**src/rtl/mux_scan_sequencer_pkg.sv**
```systemverilog
// mux_scan_sequencer_pkg: shared state encoding and channel geometry for the scan sequencer
package mux_scan_sequencer_pkg;
    localparam int NUM_CH = 4;
    localparam int SEL_W  = 2;
    typedef enum logic [1:0] {IDLE, SETTLE, SAMPLE, HOLD} state_t;
endpackage

```
**src/rtl/mux_scan_sequencer_if.sv**
```systemverilog
// mux_scan_sequencer_if: control, mux-side and downstream handshake signals of the scan sequencer
interface mux_scan_sequencer_if;
    import mux_scan_sequencer_pkg::*;
    logic             start;
    logic             continuous;
    logic [SEL_W-1:0] sel;
    logic             mux_y;
    logic [NUM_CH-1:0] data;
    logic             valid;
    logic             ready;
    logic             busy;
    logic             start_drop;
    modport master (input start, continuous, mux_y, ready, output sel, data, valid, busy, start_drop);
    modport slave  (output start, continuous, mux_y, ready, input sel, data, valid, busy, start_drop);
endinterface

```
**src/rtl/mux_scan_sequencer_settle_timer.sv**
```systemverilog
// settle_timer: loadable down-counter flagging the last settle cycle of a channel
module settle_timer #(
    parameter int SETTLE_CYCLES = 2
) (
    input  logic clk,
    input  logic rst_n,
    input  logic load,
    input  logic dec,
    output logic done
);
    localparam int CW = ($clog2(SETTLE_CYCLES + 1) > 1) ? $clog2(SETTLE_CYCLES + 1) : 1;
    logic [CW-1:0] cnt;
    // reload at each channel start, count down while settling, never below zero
    always_ff @(posedge clk or negedge rst_n)
        if (!rst_n)
            cnt <= '0;
        else if (load)
            cnt <= CW'(SETTLE_CYCLES);
        else if (dec && cnt != '0)
            cnt <= cnt - CW'(1);
    assign done = cnt == CW'(1);
endmodule

```
**src/rtl/mux_scan_sequencer.sv**
```systemverilog
// mux_scan_sequencer: steps the 4:1 mux select, samples Y per channel and hands the word downstream
module mux_scan_sequencer
    import mux_scan_sequencer_pkg::*;
#(
    parameter int SETTLE_CYCLES = 2
) (
    input  logic                  clk,
    input  logic                  rst_n,
    mux_scan_sequencer_if.master  bus
);
    localparam state_t FIRST = (SETTLE_CYCLES == 0) ? SAMPLE : SETTLE;
    state_t     state;
    logic [3:1] shadow;
    logic       load;
    logic       done;
    // a fresh settle period begins whenever sel moves to a new channel
    always_comb
        load = (state == IDLE && bus.start) ||
               (state == SAMPLE && bus.sel != 2'd3) ||
               (state == HOLD && bus.ready && bus.continuous);
    settle_timer #(.SETTLE_CYCLES(SETTLE_CYCLES)) u_timer (
        .clk  (clk),
        .rst_n(rst_n),
        .load (load),
        .dec  (state == SETTLE),
        .done (done)
    );
    // scan FSM with registered select, word, handshake and status outputs
    always_ff @(posedge clk or negedge rst_n)
        if (!rst_n) begin
            state          <= IDLE;
            bus.sel        <= '0;
            bus.data       <= '0;
            bus.valid      <= 1'b0;
            bus.busy       <= 1'b0;
            bus.start_drop <= 1'b0;
            shadow         <= '0;
        end else begin
            if (bus.start && state != IDLE)
                bus.start_drop <= 1'b1;
            case (state)
                IDLE:
                    if (bus.start) begin
                        bus.sel  <= '0;
                        bus.busy <= 1'b1;
                        state    <= FIRST;
                    end
                SETTLE:
                    if (done)
                        state <= SAMPLE;
                SAMPLE:
                    if (bus.sel != 2'd3) begin
                        shadow[~bus.sel] <= bus.mux_y;
                        bus.sel          <= bus.sel + 2'd1;
                        state            <= FIRST;
                    end else begin
                        bus.data  <= {shadow, bus.mux_y};
                        bus.valid <= 1'b1;
                        state     <= HOLD;
                    end
                HOLD:
                    if (bus.ready) begin
                        bus.valid <= 1'b0;
                        bus.sel   <= '0;
                        bus.busy  <= bus.continuous;
                        state     <= bus.continuous ? FIRST : IDLE;
                    end
                default: state <= IDLE;
            endcase
        end
endmodule
```
**src/flat_wrapper.sv**
```systemverilog
// flat-port wrapper written by rule: the top's interface ports become plain ports
module mux_scan_sequencer_flat import mux_scan_sequencer_pkg::*;
#(
    parameter int SETTLE_CYCLES = 2
)
  (clk, rst_n, bus_start, bus_continuous, bus_mux_y, bus_ready, bus_sel, bus_data, bus_valid, bus_busy, bus_start_drop);
  mux_scan_sequencer_if bus_i ();
  input  logic clk;
  input  logic rst_n;
  input wire logic [$bits(bus_i.start)-1:0] bus_start;
  input wire logic [$bits(bus_i.continuous)-1:0] bus_continuous;
  input wire logic [$bits(bus_i.mux_y)-1:0] bus_mux_y;
  input wire logic [$bits(bus_i.ready)-1:0] bus_ready;
  output wire logic [$bits(bus_i.sel)-1:0] bus_sel;
  output wire logic [$bits(bus_i.data)-1:0] bus_data;
  output wire logic [$bits(bus_i.valid)-1:0] bus_valid;
  output wire logic [$bits(bus_i.busy)-1:0] bus_busy;
  output wire logic [$bits(bus_i.start_drop)-1:0] bus_start_drop;
  assign bus_i.start = bus_start;
  assign bus_i.continuous = bus_continuous;
  assign bus_i.mux_y = bus_mux_y;
  assign bus_i.ready = bus_ready;
  assign bus_sel = bus_i.sel;
  assign bus_data = bus_i.data;
  assign bus_valid = bus_i.valid;
  assign bus_busy = bus_i.busy;
  assign bus_start_drop = bus_i.start_drop;
  mux_scan_sequencer #(.SETTLE_CYCLES(SETTLE_CYCLES)) u_core (.clk(clk), .rst_n(rst_n), .bus(bus_i));
endmodule
```
**config.mk**
```make
export PLATFORM = ihp-sg13g2
export DESIGN_NAME = mux_scan_sequencer_flat
export DESIGN_NICKNAME = d
export VERILOG_FILES = /design/src/rtl/mux_scan_sequencer_pkg.sv /design/src/rtl/mux_scan_sequencer_if.sv /design/src/rtl/mux_scan_sequencer_settle_timer.sv /design/src/rtl/mux_scan_sequencer.sv /design/src/flat_wrapper.sv
export SDC_FILE = /design/constraint.sdc
export NUM_CORES = 1
export LEC_CHECK = 0
export BUFFER_PORTS_ARGS = -buffer_cell sg13g2_buf_2
export CORE_ASPECT_RATIO = 0.9
export CORE_MARGIN = 17
export CORE_UTILIZATION = 30
export DETAILED_ROUTE_END_ITERATION = 12
export HOLD_SLACK_MARGIN = 0.12
export PLACE_DENSITY = 0.51
export SYNTH_ARGS = -nofsm -noshare
export SYNTH_HDL_FRONTEND = slang
export SYNTH_HIERARCHICAL = 1
export SYNTH_SLANG_ARGS = --single-unit
```
**constraint.sdc**
```tcl
create_clock -name clk -period 1 [get_ports clk]
set_input_delay 0.2 -clock clk [delete_from_list [all_inputs] [get_ports clk]]
set_output_delay 0.2 -clock clk [all_outputs]
set_load 0.005 [all_outputs]
```
== Yosys cells after proc, flatten, opt, wreduce, memory -nomap -nowiden ==
Index checks and enable logic that the tools add are counted.

* Multiply operators: 0
* Equal/unequal tests: 10
* Reductions and logical operators: 22
* Shifts and indexed selects: 0
* Add/subtract/negate cells: 2
* Bitwise logic cells: 2
* $lt $le $gt $ge: 2
* Divide/modulo/power cells: 0
* Multiplexer cells: 21

{| class="wikitable"
|+ Operator list
! operator !! number
|-
| 2-to-1 mux 2 bit || 9
|-
| inequality test 2 bit, second input constant || 5
|-
| nonzero test 2 bit || 5
|-
| AND reduction 3 bit || 3
|-
| case mux 2 bit (4 select lines) || 1
|-
| logical AND 1 bit || 7
|-
| 2-to-1 mux 1 bit || 6
|-
| case mux 2 bit (3 select lines) || 1
|-
| equality test 2 x 1 -> 1 bit, second input constant || 2
|-
| equality test 2 bit, second input constant || 2
|-
| case mux 1 bit (2 select lines) || 2
|-
| AND reduction 2 bit || 2
|-
| AND reduction 4 bit || 1
|-
| bitwise mux 3 bit || 1
|-
| < comparator 2 x 3 -> 1 bit, second input constant || 1
|-
| nonzero test 3 bit || 1
|-
| adder 2 x 1 -> 2 bit, second input constant || 1
|-
| demux 1 bit (select 2 bit) || 1
|-
| greater-or-equal comparator 2 x 1 -> 1 bit, second input constant || 1
|-
| logical NOT 2 bit || 1
|-
| logical OR 1 bit || 2
|-
| inequality test 2 x 1 -> 1 bit, second input constant || 1
|-
| NOT 2 bit || 1
|-
| subtractor 2 x 1 -> 2 bit, second input constant || 1
|-
| NOT 1 bit || 1
|}

* ROM bits: 0
* Bits in writable memories: 0
* Bits in latches: 0
* Output and inout bits: 9
* Bits of input ports: 6
* Flip-flop bits (word level): 16
* Memories kept: 0

== Logic depth before layout (Yosys ltp) ==
Gate-level depths: netlist of run 1.

* Depth after elaboration: 6
* Depth in mapped cells: 5
* Depth with buffers taken out: 4

== Cells and area by module ==
Netlist of run 1, hierarchy kept.

{| class="wikitable"
|+ Modules (own cells, without submodules)
! module !! instances !! area an instance (um2) !! cells each
|-
| mux_scan_sequencer || 1 || 1221.1 || 60
|-
| settle_timer || 1 || 159.7 || 8
|}

== Worst setup path before layout of run 1 ==
OpenSTA, ideal clock, no wires.

* Path kind: register to register
* Start point: register u_core.state[1]
* End point: register u_core/bus.data[1] (netlist name)
* Slack: 0.105 ns
* Setup time: 0.122 ns
* Clock period less this slack: 0.895 ns
* Arrival time: 0.773 ns
* Required time: 0.878 ns
* Cell stages (with the launch flop): 5
* Cells stage by stage: dfrbpq_1 > buf_16 > nor2b_2 > nor2b_2 > mux2_1

* Word-level cells in the longest chain between the ends: 2

{| class="wikitable"
|+ RTL lines
! element !! line !! source
|-
| start, declared || mux_scan_sequencer.sv:12 || <nowiki>state_t state;</nowiki>
|-
| start signal, assigned || mux_scan_sequencer.sv:66 || <nowiki>state <= bus.continuous ? FIRST : IDLE;</nowiki>
|-
| equality test 2 bit || mux_scan_sequencer.sv:41 || <nowiki>case (state)</nowiki>
|-
| AND reduction 2 bit (no source line) || -- ||
|}

Every way passes these cells.
A chain may end at the register's enable or synchronous reset.

== Worst setup path after layout of run 1 ==
* Start point: register u_core.state[1]
* End point: register u_core/bus.data[0] (netlist name)

* Word-level cells in the longest chain between the ends: 2

{| class="wikitable"
|+ RTL lines
! element !! line
|-
| equality test 2 bit || mux_scan_sequencer.sv:41
|-
| AND reduction 2 bit (no source line) || --
|}

Every way passes these cells.

==> results.yml, run 1 <==
sta:
  hold_violations: 0
  report.final.setup_viol: 0
  timing.hold.ws_ns: 0.2100
  maxSlewViolCount: 0
  worstMarginPinSlew_ns: 0.2402
  fin_crit_sh_pct: 93.76
  setup_tns_ns: 0
  period_needed_ns: 0.9376
  timing.fmax_mhz: 1067
  relSlewSlack_pct: 90.42
  clock_skew_ns: 0.003996
  drv_fanout: 0
  rsz0062_at_grt: "no"
global_route:
  grt_first_pass_wirelength_um: 3765
  grt_use_metal3_pct: 6.205
  grtUsagemetal4_pct: 0
  grt_pass1_vias: 618
  overflow: 0
  antenna_found_initial: 0
  grt_use_total_pct: 3.552
  busiest_layer: "Metal2"
  grtUsagemetal2_pct: 8.222
  grt_max_degree: 9
power:
  power_frac_comb_pct: 20.4
  leakagePower_nw: 175.5
  seqPwrFrac_pct: 61.8
  p_switching_mw: 0.3987
  p_clk_share_pct: 17.9
  p_sw_share_pct: 21.95
  peakVddDrop_mv: 5.696
  power_density_mw_per_mm2: 1149
  p_int_mw: 1.417
yosys:
  synth.cell_area_mm2: 0.001381
  synth_compound_area_share_pct: 10.38
  synth_area_leaders: "dfrbpq_1 57%, mux2_1 11%, a21o_1 3.7%"
  syn-num-nets: 74
  synth_cell_types: 18
  synth-simple-area-share_pct: 17.35
  ys_seq_elements: 16
  synth.area.mux_share_pct: 10.51
  synth_comb_area_leader: "simple AND/OR/NAND/NOR gates"
  ys_seq_area_share_pct: 56.77
  synth_xor_xnor_area_share_pct: 0
  yosysTopAreaCell: "dfrbpq_1"
  netlist_instances: 68
  ys_warn_count: 5
  avgSynthCellArea_um2: 20.31
  synth_top_area_share_pct: 56.77
cts:
  cts_tree: "done"
  cts_buffer_depth: 2
  cts_buffers: 5
  insertion_delay_ns: 0.18
  cts_max_level: 2
  cts_root_buffer: "buf_4"
  post_cts_resized: 0
  cts.sinks: 16
  clkTransAtPathRegs_ns: 0.04
final_layout:
  n_antenna_cell: 0
  synthToLayoutAreaGrowth_pct: 14.45
  design_area_mm2: 0.001580
  drive_above_1_share_pct: 23.91
  final_common_cell: "dfrbpq_1"
  fin_nets: 100
  final_cell_mix: "16 x dfrbpq_1, 15 x buf_2, 8 x mux2_1"
detailed_routing:
  drt_iter0_markers: 42
  wl_per_cell_um: 24.97
  wl_metal3_um: 1218
  num_vias: 552
  postRouteWirelength_um: 2297
  viasPerCell: 6.000
  drt_first_pass_iters: 2
  metal2_length_um: 1077
  ant_nets: 0
  drcViolationCount: 0
  wl_metal4_um: 0
critical_path:
  crit_type: "reg2reg"
  crit_path_start_kind: "flop"
  crit_top_cell: "nor2b_2"
  worstPathArrival_ns: 1.00
  slowest_delay_ns: 0.24
  crit_path_end_kind: "flop"
  crit_required_ns: 1.06
  cp_slowest_cell: "dfrbpq_1"
  critPathTopFamily: "simple AND/OR/NAND/NOR gates"
  critPathBufInv: 0
  crit_path_max_fanout: 6
  crit_chain: "nor2b_2 -> nor2b_2 -> mux2_1"
placed_design:
  routabilityCongestion: 0.4739
  placed_area_mm2: 0.001501
  io_buffers: 14
  dp_hpwl_um: 1811
floorplanning:
  die_x_um: 105.5
  rows: 16
  die-area_mm2: 0.01038
  coreArea_mm2: 0.004297
  nWellTaps: 0
  initial_core_util_pct: 32.14
  io_pins: 15
  dieHeight_um: 98.36
job:
  cap_viol_max_count: 0
min_path:
  hp-class: "in2reg"
status:
  outcome: "finished clean"
## metrics by stage
stage | cells | utilization [%] | total power [mW] | worst slack (ns)
floorplan | 68 | - | 1.435 | 0.1054
global placement | 86 | 34.92 | 1.497 | 0.1081
detailed placement | 86 | 34.92 | 1.500 | 0.07002
CTS | 91 | 36.61 | 1.829 | 0.05424
global route | 92 | 36.78 | 1.911 | 0.0007169
finish | 92 | 36.78 | 1.816 | 0.06238
## power by group through the flow
stage	clock network (mW)	logic, mW	registers [mW]
after floorplan	0	0.336	1.10
after global placement	0	0.369	1.13
after detailed placement	0	0.371	1.13
after CTS	0.336	0.373	1.12
after global routing	0.363	0.415	1.13
final	0.324	0.370	1.12
## worst paths after layout
path / depth (start not counted) / slack, ns / startpoint / endpoint
setup / recovery: 3 / 0.06 / u_core/state[1]$_DFFE_PN0P_ / u_core/bus.data[0]$_DFFE_PN0P_
hold / removal: 3 / 0.21 / bus_start / u_core/bus.start_drop$_DFFE_PN0P_
setup reg to reg: 3 / 0.06 / u_core/state[1]$_DFFE_PN0P_ / u_core/bus.data[0]$_DFFE_PN0P_
hold reg to reg: 1 / 0.29 / u_core/bus.start_drop$_DFFE_PN0P_ / u_core/bus.start_drop$_DFFE_PN0P_
max in group asynchronous: 2 / 0.52 / rst_n / u_core/shadow[1]$_DFFE_PN0P_
min in group asynchronous: 2 / 0.44 / rst_n / u_core/u_timer/cnt[0]$_DFFE_PN0P_
## tightest hold or removal path: cells and delay by family
kind,cells,cell delay [ns]
and+or+nand+nor,1,0.05
AOI/OAI and AO/OA,1,0.04
buffers and inverters,1,0.07
## area by class of cell
cell class                 instances  area [um^2]
multi-input combinational         47        528.0
fill                             286         2716
timing repair buffer              21        179.6
clock buffer                       5        72.58
sequential                        16        783.8
inverter                           3        16.33
## routing by layer
layer   part of all wire, %  vias up
Metal3                   53        2
Metal1                    -      299
Metal4                    0        0
Metal2                   47      251
Metal5                    0        -
## sequential cells by signal, summed over array words and instances, names as in the netlist
signal	count
u_core/bus.data	4
u_core/bus.busy	1
u_core/bus.sel	2
u_core/shadow	3
u_core/state	2
u_core/bus.start_drop	1
u_core/u_timer/cnt	2
u_core/bus.valid	1
## synthesized netlist by cell type
| library cell | n |
|---|---|
| a21o_1 | 4 |
| a21oi_1 | 2 |
| a221oi_1 | 2 |
| buf_1 | 1 |
| buf_16 | 1 |
| dfrbpq_1 | 16 |
| inv_1 | 3 |
| mux2_1 | 8 |
| nand2_1 | 5 |
| nand2b_1 | 5 |
| nand3_1 | 3 |
| nand3b_1 | 2 |
| nand4_1 | 1 |
| nor2_1 | 2 |
| nor2b_1 | 4 |
| nor2b_2 | 2 |
| nor3_1 | 2 |
| o21ai_1 | 5 |
## repair_timing
action	CTS	global route
setup endpoints to repair	0	1
hold buffers	0	0
setup buffers	0	1
## logic make-up (layout without fill, tap and decap cells)
| logic type | after synthesis | in the layout |
|---|---|---|
| compound gates | 13 | 13 |
| buf+inv | 5 | 29 |
| flops | 16 | 16 |
| mux | 8 | 8 |
| simple gates | 26 | 26 |
Power figures use the tool's default switching activity.
==> run 2: changes to the inputs <==
--- a/config.mk
+++ b/config.mk
@@ -13,4 +13,5 @@
 export HOLD_SLACK_MARGIN = 0.12
 export PLACE_DENSITY = 0.51
+export SKIP_LAST_GASP = 1
 export SYNTH_ARGS = -nofsm -noshare
 export SYNTH_HDL_FRONTEND = slang
==> constraint.sdc (replaced) <==
create_clock -name clk -period 1.15 [get_ports clk]
set_input_delay 0.115 -clock clk [delete_from_list [all_inputs] [get_ports clk]]
set_output_delay 0.115 -clock clk [all_outputs]
set_load 0.005 [all_outputs]
==> results.yml, run 2 (synthesis results as in run 1) <==
status:
  outcome: "finished clean"
critical_path:
  critPathTopFamily: "simple AND/OR/NAND/NOR gates"
  crit_type: "reg2reg"
  reg2reg_slack_ns: 0.20
  r2r-start: "u_core/state[1]$_DFFE_PN0P_"
  cp_slowest_cell: "dfrbpq_1"
  slowest_delay_ns: 0.25
  crit_top_cell: "nor2b_2"
  rr_worst_depth: 3
  crit_start: "u_core/state[1]$_DFFE_PN0P_"
  crit_required_ns: 1.22
  crit_chain: "nor2b_2 -> nor2b_2 -> mux2_1"
  worstPathArrival_ns: 1.02
  cp_num_cells: 3
  crit_end: "u_core/bus.data[2]$_DFFE_PN0P_"
  critPathBufInv: 0
  crit_path_end_kind: "flop"
  crit_path_start_kind: "flop"
  crit_path_max_fanout: 7
  worstReg2RegEnd: "u_core/bus.data[2]$_DFFE_PN0P_"
power:
  power_density_mw_per_mm2: 1002
  peakVddDrop_mv: 5.232
  fin_total_pwr_mw: 1.583
  leakagePower_nw: 176.0
placed_design:
  dp_hpwl_um: 1798
  io_buffers: 14
  routabilityCongestion: 0.4770
final_layout:
  fin_nets: 99
  n_antenna_cell: 0
  final_common_cell: "dfrbpq_1"
  drive_above_1_share_pct: 23.08
  largest_reg_flops: 4
  reg.largest.list: "u_core/bus.data (4), u_core/shadow (3)"
  synthToLayoutAreaGrowth_pct: 14.45
  regMostFlops: "u_core/bus.data"
  final_cell_mix: "16 x dfrbpq_1, 14 x buf_2, 8 x mux2_1"
sta:
  rsz0062_at_grt: "no"
  report.final.setup_viol: 0
  fin_crit_sh_pct: 82.74
  relSlewSlack_pct: 90.49
  drv_fanout: 0
  clock_skew_ns: 0.002986
  period_needed_ns: 0.9515
  setup_tns_ns: 0
  worstMarginPinSlew_ns: 0.2386
  maxSlewViolCount: 0
  hold_violations: 0
  timing.fmax_mhz: 1051
cts:
  post_cts_resized: 0
  insertion_delay_ns: 0.18
  cts_root_buffer: "buf_4"
  clkTransAtPathRegs_ns: 0.04
  cts.sinks: 16
  cts_tree: "done"
  cts_max_level: 2
  cts_buffer_depth: 2
  cts_buffers: 5
global_route:
  overflow: 0
  grt_first_pass_wirelength_um: 3758
  grt_pass1_vias: 624
  grt_use_total_pct: 3.603
  grt_max_degree: 9
  antenna_found_initial: 0
floorplanning:
  die_x_um: 105.5
  initial_core_util_pct: 32.14
  dieHeight_um: 98.36
  coreArea_mm2: 0.004297
  io_pins: 15
  die-area_mm2: 0.01038
  rows: 16
  nWellTaps: 0
min_path:
  hp-class: "in2reg"
detailed_routing:
  ant_nets: 0
  drcViolationCount: 0
  num_vias: 558
  drt_first_pass_iters: 3
  wl_per_cell_um: 25.15
  viasPerCell: 6.132
  drt_iter0_markers: 44
  postRouteWirelength_um: 2289
job:
  cap_viol_max_count: 0
[run 2: changes by cell type in the layout (fill, tap and decap cells not counted), sizes merged]
cell         delta
dlygate4sd3     +1
buf             -2
[run 2: power by group]
group | internal (mW) | switching, mW
sequential | 0.902 | 0.0735
clock | 0.159 | 0.131
combinational | 0.170 | 0.147
[run 2: worst min-delay path: cells and delay by family]
family	cells	cell delay, ns
simple gates	2	0.09
buf+inv	1	0.06
[run 2: what timing repair did]
item / 4_1_cts / 5_1_grt
endpoints found under the setup margin: 0 / 0
hold buffers: 1 / 0
endpoints found under the hold margin: 1 / 0
setup buffers: 0 / 0
[run 2: stage by stage]
step / std cells / hold slack (ns) / util [%] / setup WS [ns] / cell area (um^2)
finish: 91 / 0.1477 / 36.78 / 0.1985 / 1580
CTS: 91 / 0.1413 / 36.78 / 0.1873 / 1580
global placement: 85 / 0.2740 / 34.71 / 0.2474 / 1491
global route: 91 / 0.1430 / 36.78 / 0.1152 / 1580
detailed placement: 85 / 0.2826 / 34.71 / 0.2024 / 1491
floorplan: 68 / 0.2120 / - / 0.2554 / 1381
[run 2: worst min-delay path by stage]
stage	end	slack, ns	startpoint	depth (start not counted)
after global routing	u_core/state[0]$_DFFE_PN0P_	0.14	bus_continuous	3
after floorplan	u_core/bus.busy$_DFFE_PN0P_	0.21	rst_n	0
final	u_core/state[0]$_DFFE_PN0P_	0.15	bus_continuous	3
after global placement	u_core/bus.start_drop$_DFFE_PN0P_	0.27	u_core/bus.start_drop$_DFFE_PN0P_	1
after detailed placement	u_core/bus.start_drop$_DFFE_PN0P_	0.28	u_core/bus.start_drop$_DFFE_PN0P_	1
after CTS	u_core/state[0]$_DFFE_PN0P_	0.14	bus_continuous	3
[run 2: metal layers]
metal	global-route usage [%]	vias to the layer above	wire (um)
Metal1	-	298	-
Metal2	8.080	252	1031
Metal3	6.491	8	1231
Metal4	0	0	26
Metal5	0	-	0
[run 2: area by class of cell]
cell class                 count  area, um^2
multi-input combinational     47       528.0
inverter                       3       16.33
clock buffer                   5       72.58
fill                         282        2716
timing repair buffer          20       179.6
sequential                    16       783.8
==> run 3: changes to the inputs <==
ABC_AREA = 1   (was not set)
PLACE_DENSITY = 0.52   (was 0.51)
clock period = 0.8 ns   (was 1.15 ns; I/O delays follow)
==> results.yml, run 3 <==
detailed_routing:
  wl_metal3_um: 1227
  drcViolationCount: 0
  wl_metal4_um: 8
  highest_layer: "Metal4"
  postRouteWirelength_um: 2584
  viasPerCell: 5.149
  num_vias: 690
  metal2_length_um: 1348
  drt_iter0_markers: 30
  ant_nets: 0
  drt_first_pass_iters: 4
  wl_per_cell_um: 19.28
yosys:
  avgSynthCellArea_um2: 16.14
  synth-simple-area-share_pct: 23.77
  synth_cell_types: 16
  ys_warn_count: 5
  yosysMostFrequentCell: "dfrbpq_1"
  ys_dominant_reg_cell: "dfrbpq_1"
  synth_top_area_share_pct: 55.81
  synth_comb_area_leader: "simple AND/OR/NAND/NOR gates"
  synth.area.mux_share_pct: 2.842
  ys_seq_elements: 16
  synth_compound_area_share_pct: 9.302
  synthTopCellsByCount: "16 x dfrbpq_1, 13 x nand2_1, 11 x inv_1, 9 x nor2_1, 7 x a21oi_1"
  netlist_instances: 87
  ys_seq_area_share_pct: 55.81
  synth_xor_xnor_area_share_pct: 0
  synth_area_leaders: "dfrbpq_1 56%, nand2_1 6.7%, nor2_1 4.7%"
  syn-num-nets: 93
  synth.cell_area_mm2: 0.001404
  yosysTopAreaCell: "dfrbpq_1"
global_route:
  grt_max_degree: 9
  grt_pass1_vias: 745
  antenna_found_initial: 0
  grt_first_pass_wirelength_um: 4176
  grt_use_total_pct: 3.924
  overflow: 0
status:
  violations: "negative setup slack"
  outcome: "finished, violations left"
min_path:
  hold-path-endpoint: "u_core/state[0]$_DFFE_PN0P_"
  hold_path_depth: 3
  hp-class: "in2reg"
  worstHoldStart: "bus_continuous"
final_layout:
  n_antenna_cell: 0
  final_cell_mix: "20 x buf_1, 19 x buf_2, 14 x dfrbpq_1"
  final_common_cell: "buf_1"
  regMostFlops: "u_core/bus.data"
  reg.largest.list: "u_core/bus.data (4), u_core/shadow (3)"
  synthToLayoutAreaGrowth_pct: 32.82
  fin_nets: 142
  largest_reg_flops: 4
  drive_above_1_share_pct: 31.34
sta:
  timing.fmax_mhz: 1212
  report.final.setup_viol: 6
  fin_crit_sh_pct: 103.1
  relSlewSlack_pct: 94.25
  worstMarginPinSlew_ns: 0.1442
  rsz0062_at_grt: "yes"
  hold_violations: 0
  period_needed_ns: 0.8249
  timing.final.ws_setup_ns: -0.02494
  drv_fanout: 0
  clock_skew_ns: 0.005591
  setup_tns_ns: -0.05711
  maxSlewViolCount: 0
cts:
  cts_max_level: 2
  cts_buffers: 5
  insertion_delay_ns: 0.19
  cts_root_buffer: "buf_4"
  cts_buffer_depth: 2
  cts_tree: "done"
  cts.sinks: 16
  clkTransAtPathRegs_ns: 0.04
critical_path:
  crit_type: "reg2reg"
  worstPathArrival_ns: 0.88
  crit_required_ns: 0.86
  crit_path_start_kind: "flop"
  r2r-start: "u_core/state[0]$_DFFE_PN0P_"
  reg2reg_slack_ns: -0.02
  crit_path_max_fanout: 6
  rr_worst_depth: 7
  crit_path_end_kind: "flop"
  worstReg2RegEnd: "u_core/shadow[2]$_DFFE_PN0P_"
placed_design:
  dp_hpwl_um: 1956
  io_buffers: 14
  place_ws_ns: -0.04548
  routabilityCongestion: 0.4543
job:
  cap_viol_max_count: 0
power:
  peakVddDrop_mv: 10.75
  leakagePower_nw: 161.9
  power_density_mw_per_mm2: 1518
floorplanning:
  die-area_mm2: 0.01050
  nWellTaps: 0
  rows: 16
  initial_core_util_pct: 32.47
  dieHeight_um: 98.91
  die_x_um: 106.1
  coreArea_mm2: 0.004326
  io_pins: 15
==> run 3: cell types whose count changed after synthesis, moves of 3 or more <==
cell,delta
nor2_1,+7
inv_1,+8
inv_4,+3
a21o_1,-3
nor2_2,+4
nand2_1,+8
nor2b_1,-3
a21oi_1,+5
mux2_1,-8
==> run 3: routing by layer <==
metal | global-route usage, % | up-vias
Metal5 | 0 | -
Metal4 | 0 | 0
Metal3 | 6.749 | 4
Metal2 | 9.228 | 305
Metal1 | - | 381
==> run 3: kinds of logic (layout without fill, tap and decap cells) <==
kind of cell / Yosys count / in the layout
AND/OR/NAND/NOR: 40 / 40
flip-flops: 16 / 16
buffers and inverters: 15 / 62
AO/OA/AOI/OAI: 14 / 14
multiplexers: 2 / 2
==> run 3: critical path, stage by stage, from the launching register on <==
cell and delay, ns:
dfrbpq_2 0.22, inv_4 0.04, nand2_2 0.06, buf_1 0.08
buf_1 0.07, nor3_2 0.10, nand2_1 0.07, o21ai_1 0.05
==> run 3: power breakdown <==
part	switching, mW	internal, mW
registers	0.121	1.44
clock network	0.183	0.229
logic	0.444	0.416
==> run 3: worst max path at each step <==
stage          slack [ns]                   startpoint                                end  cells after the start
3_5_place_dp        -0.05  u_core/state[1]$_DFFE_PN0P_  u_core/u_timer/cnt[1]$_DFFE_PN0P_                      6
5_1_grt             -0.07  u_core/state[0]$_DFFE_PN0P_       u_core/shadow[2]$_DFFE_PN0P_                      7
6_report            -0.02  u_core/state[0]$_DFFE_PN0P_       u_core/shadow[2]$_DFFE_PN0P_                      7
2_1_floorplan       0.006  u_core/state[0]$_DFFE_PN0P_     u_core/bus.data[1]$_DFFE_PN0P_                      4
4_1_cts            0.0008  u_core/state[0]$_DFFE_PN0P_     u_core/bus.data[0]$_DFFE_PN0P_                      6
3_3_place_gp        -0.03  u_core/state[0]$_DFFE_PN0P_       u_core/shadow[2]$_DFFE_PN0P_                      6
==> run 3: timing repair <==
item / 4_1_cts / 5_1_grt
gates resized for setup: 6 / 4
hold endpoints to repair: 7 / 0
hold buffers: 4 / 0
endpoints found under the setup margin: 12 / 12
pin swaps: 1 / 4
setup buffers: 1 / 3
==> run 3: layout make-up <==
type	count	area, um^2
fill	276	2460
timing repair buffer	43	382.8
sequential	16	787.5
multi-input combinational	56	529.8
clock buffer	5	72.58
inverter	14	92.53
==> run 3: per-stage QoR <==
| step | total power [mW] | cells | utilization [%] | hold slack (ns) | instance area (um^2) |
|---|---|---|---|---|---|
| finish | 2.831 | 134 | 43.12 | 0.1587 | 1865 |
| global route | 3.021 | 134 | 43.12 | 0.1566 | 1865 |
| CTS | 2.803 | 131 | 42.24 | 0.1508 | 1827 |
| detailed placement | 2.347 | 121 | 38.46 | 0.2625 | 1664 |
| global placement | 2.331 | 121 | 38.46 | 0.2610 | 1664 |
| floorplan | 2.031 | 87 | - | 0.1770 | 1404 |
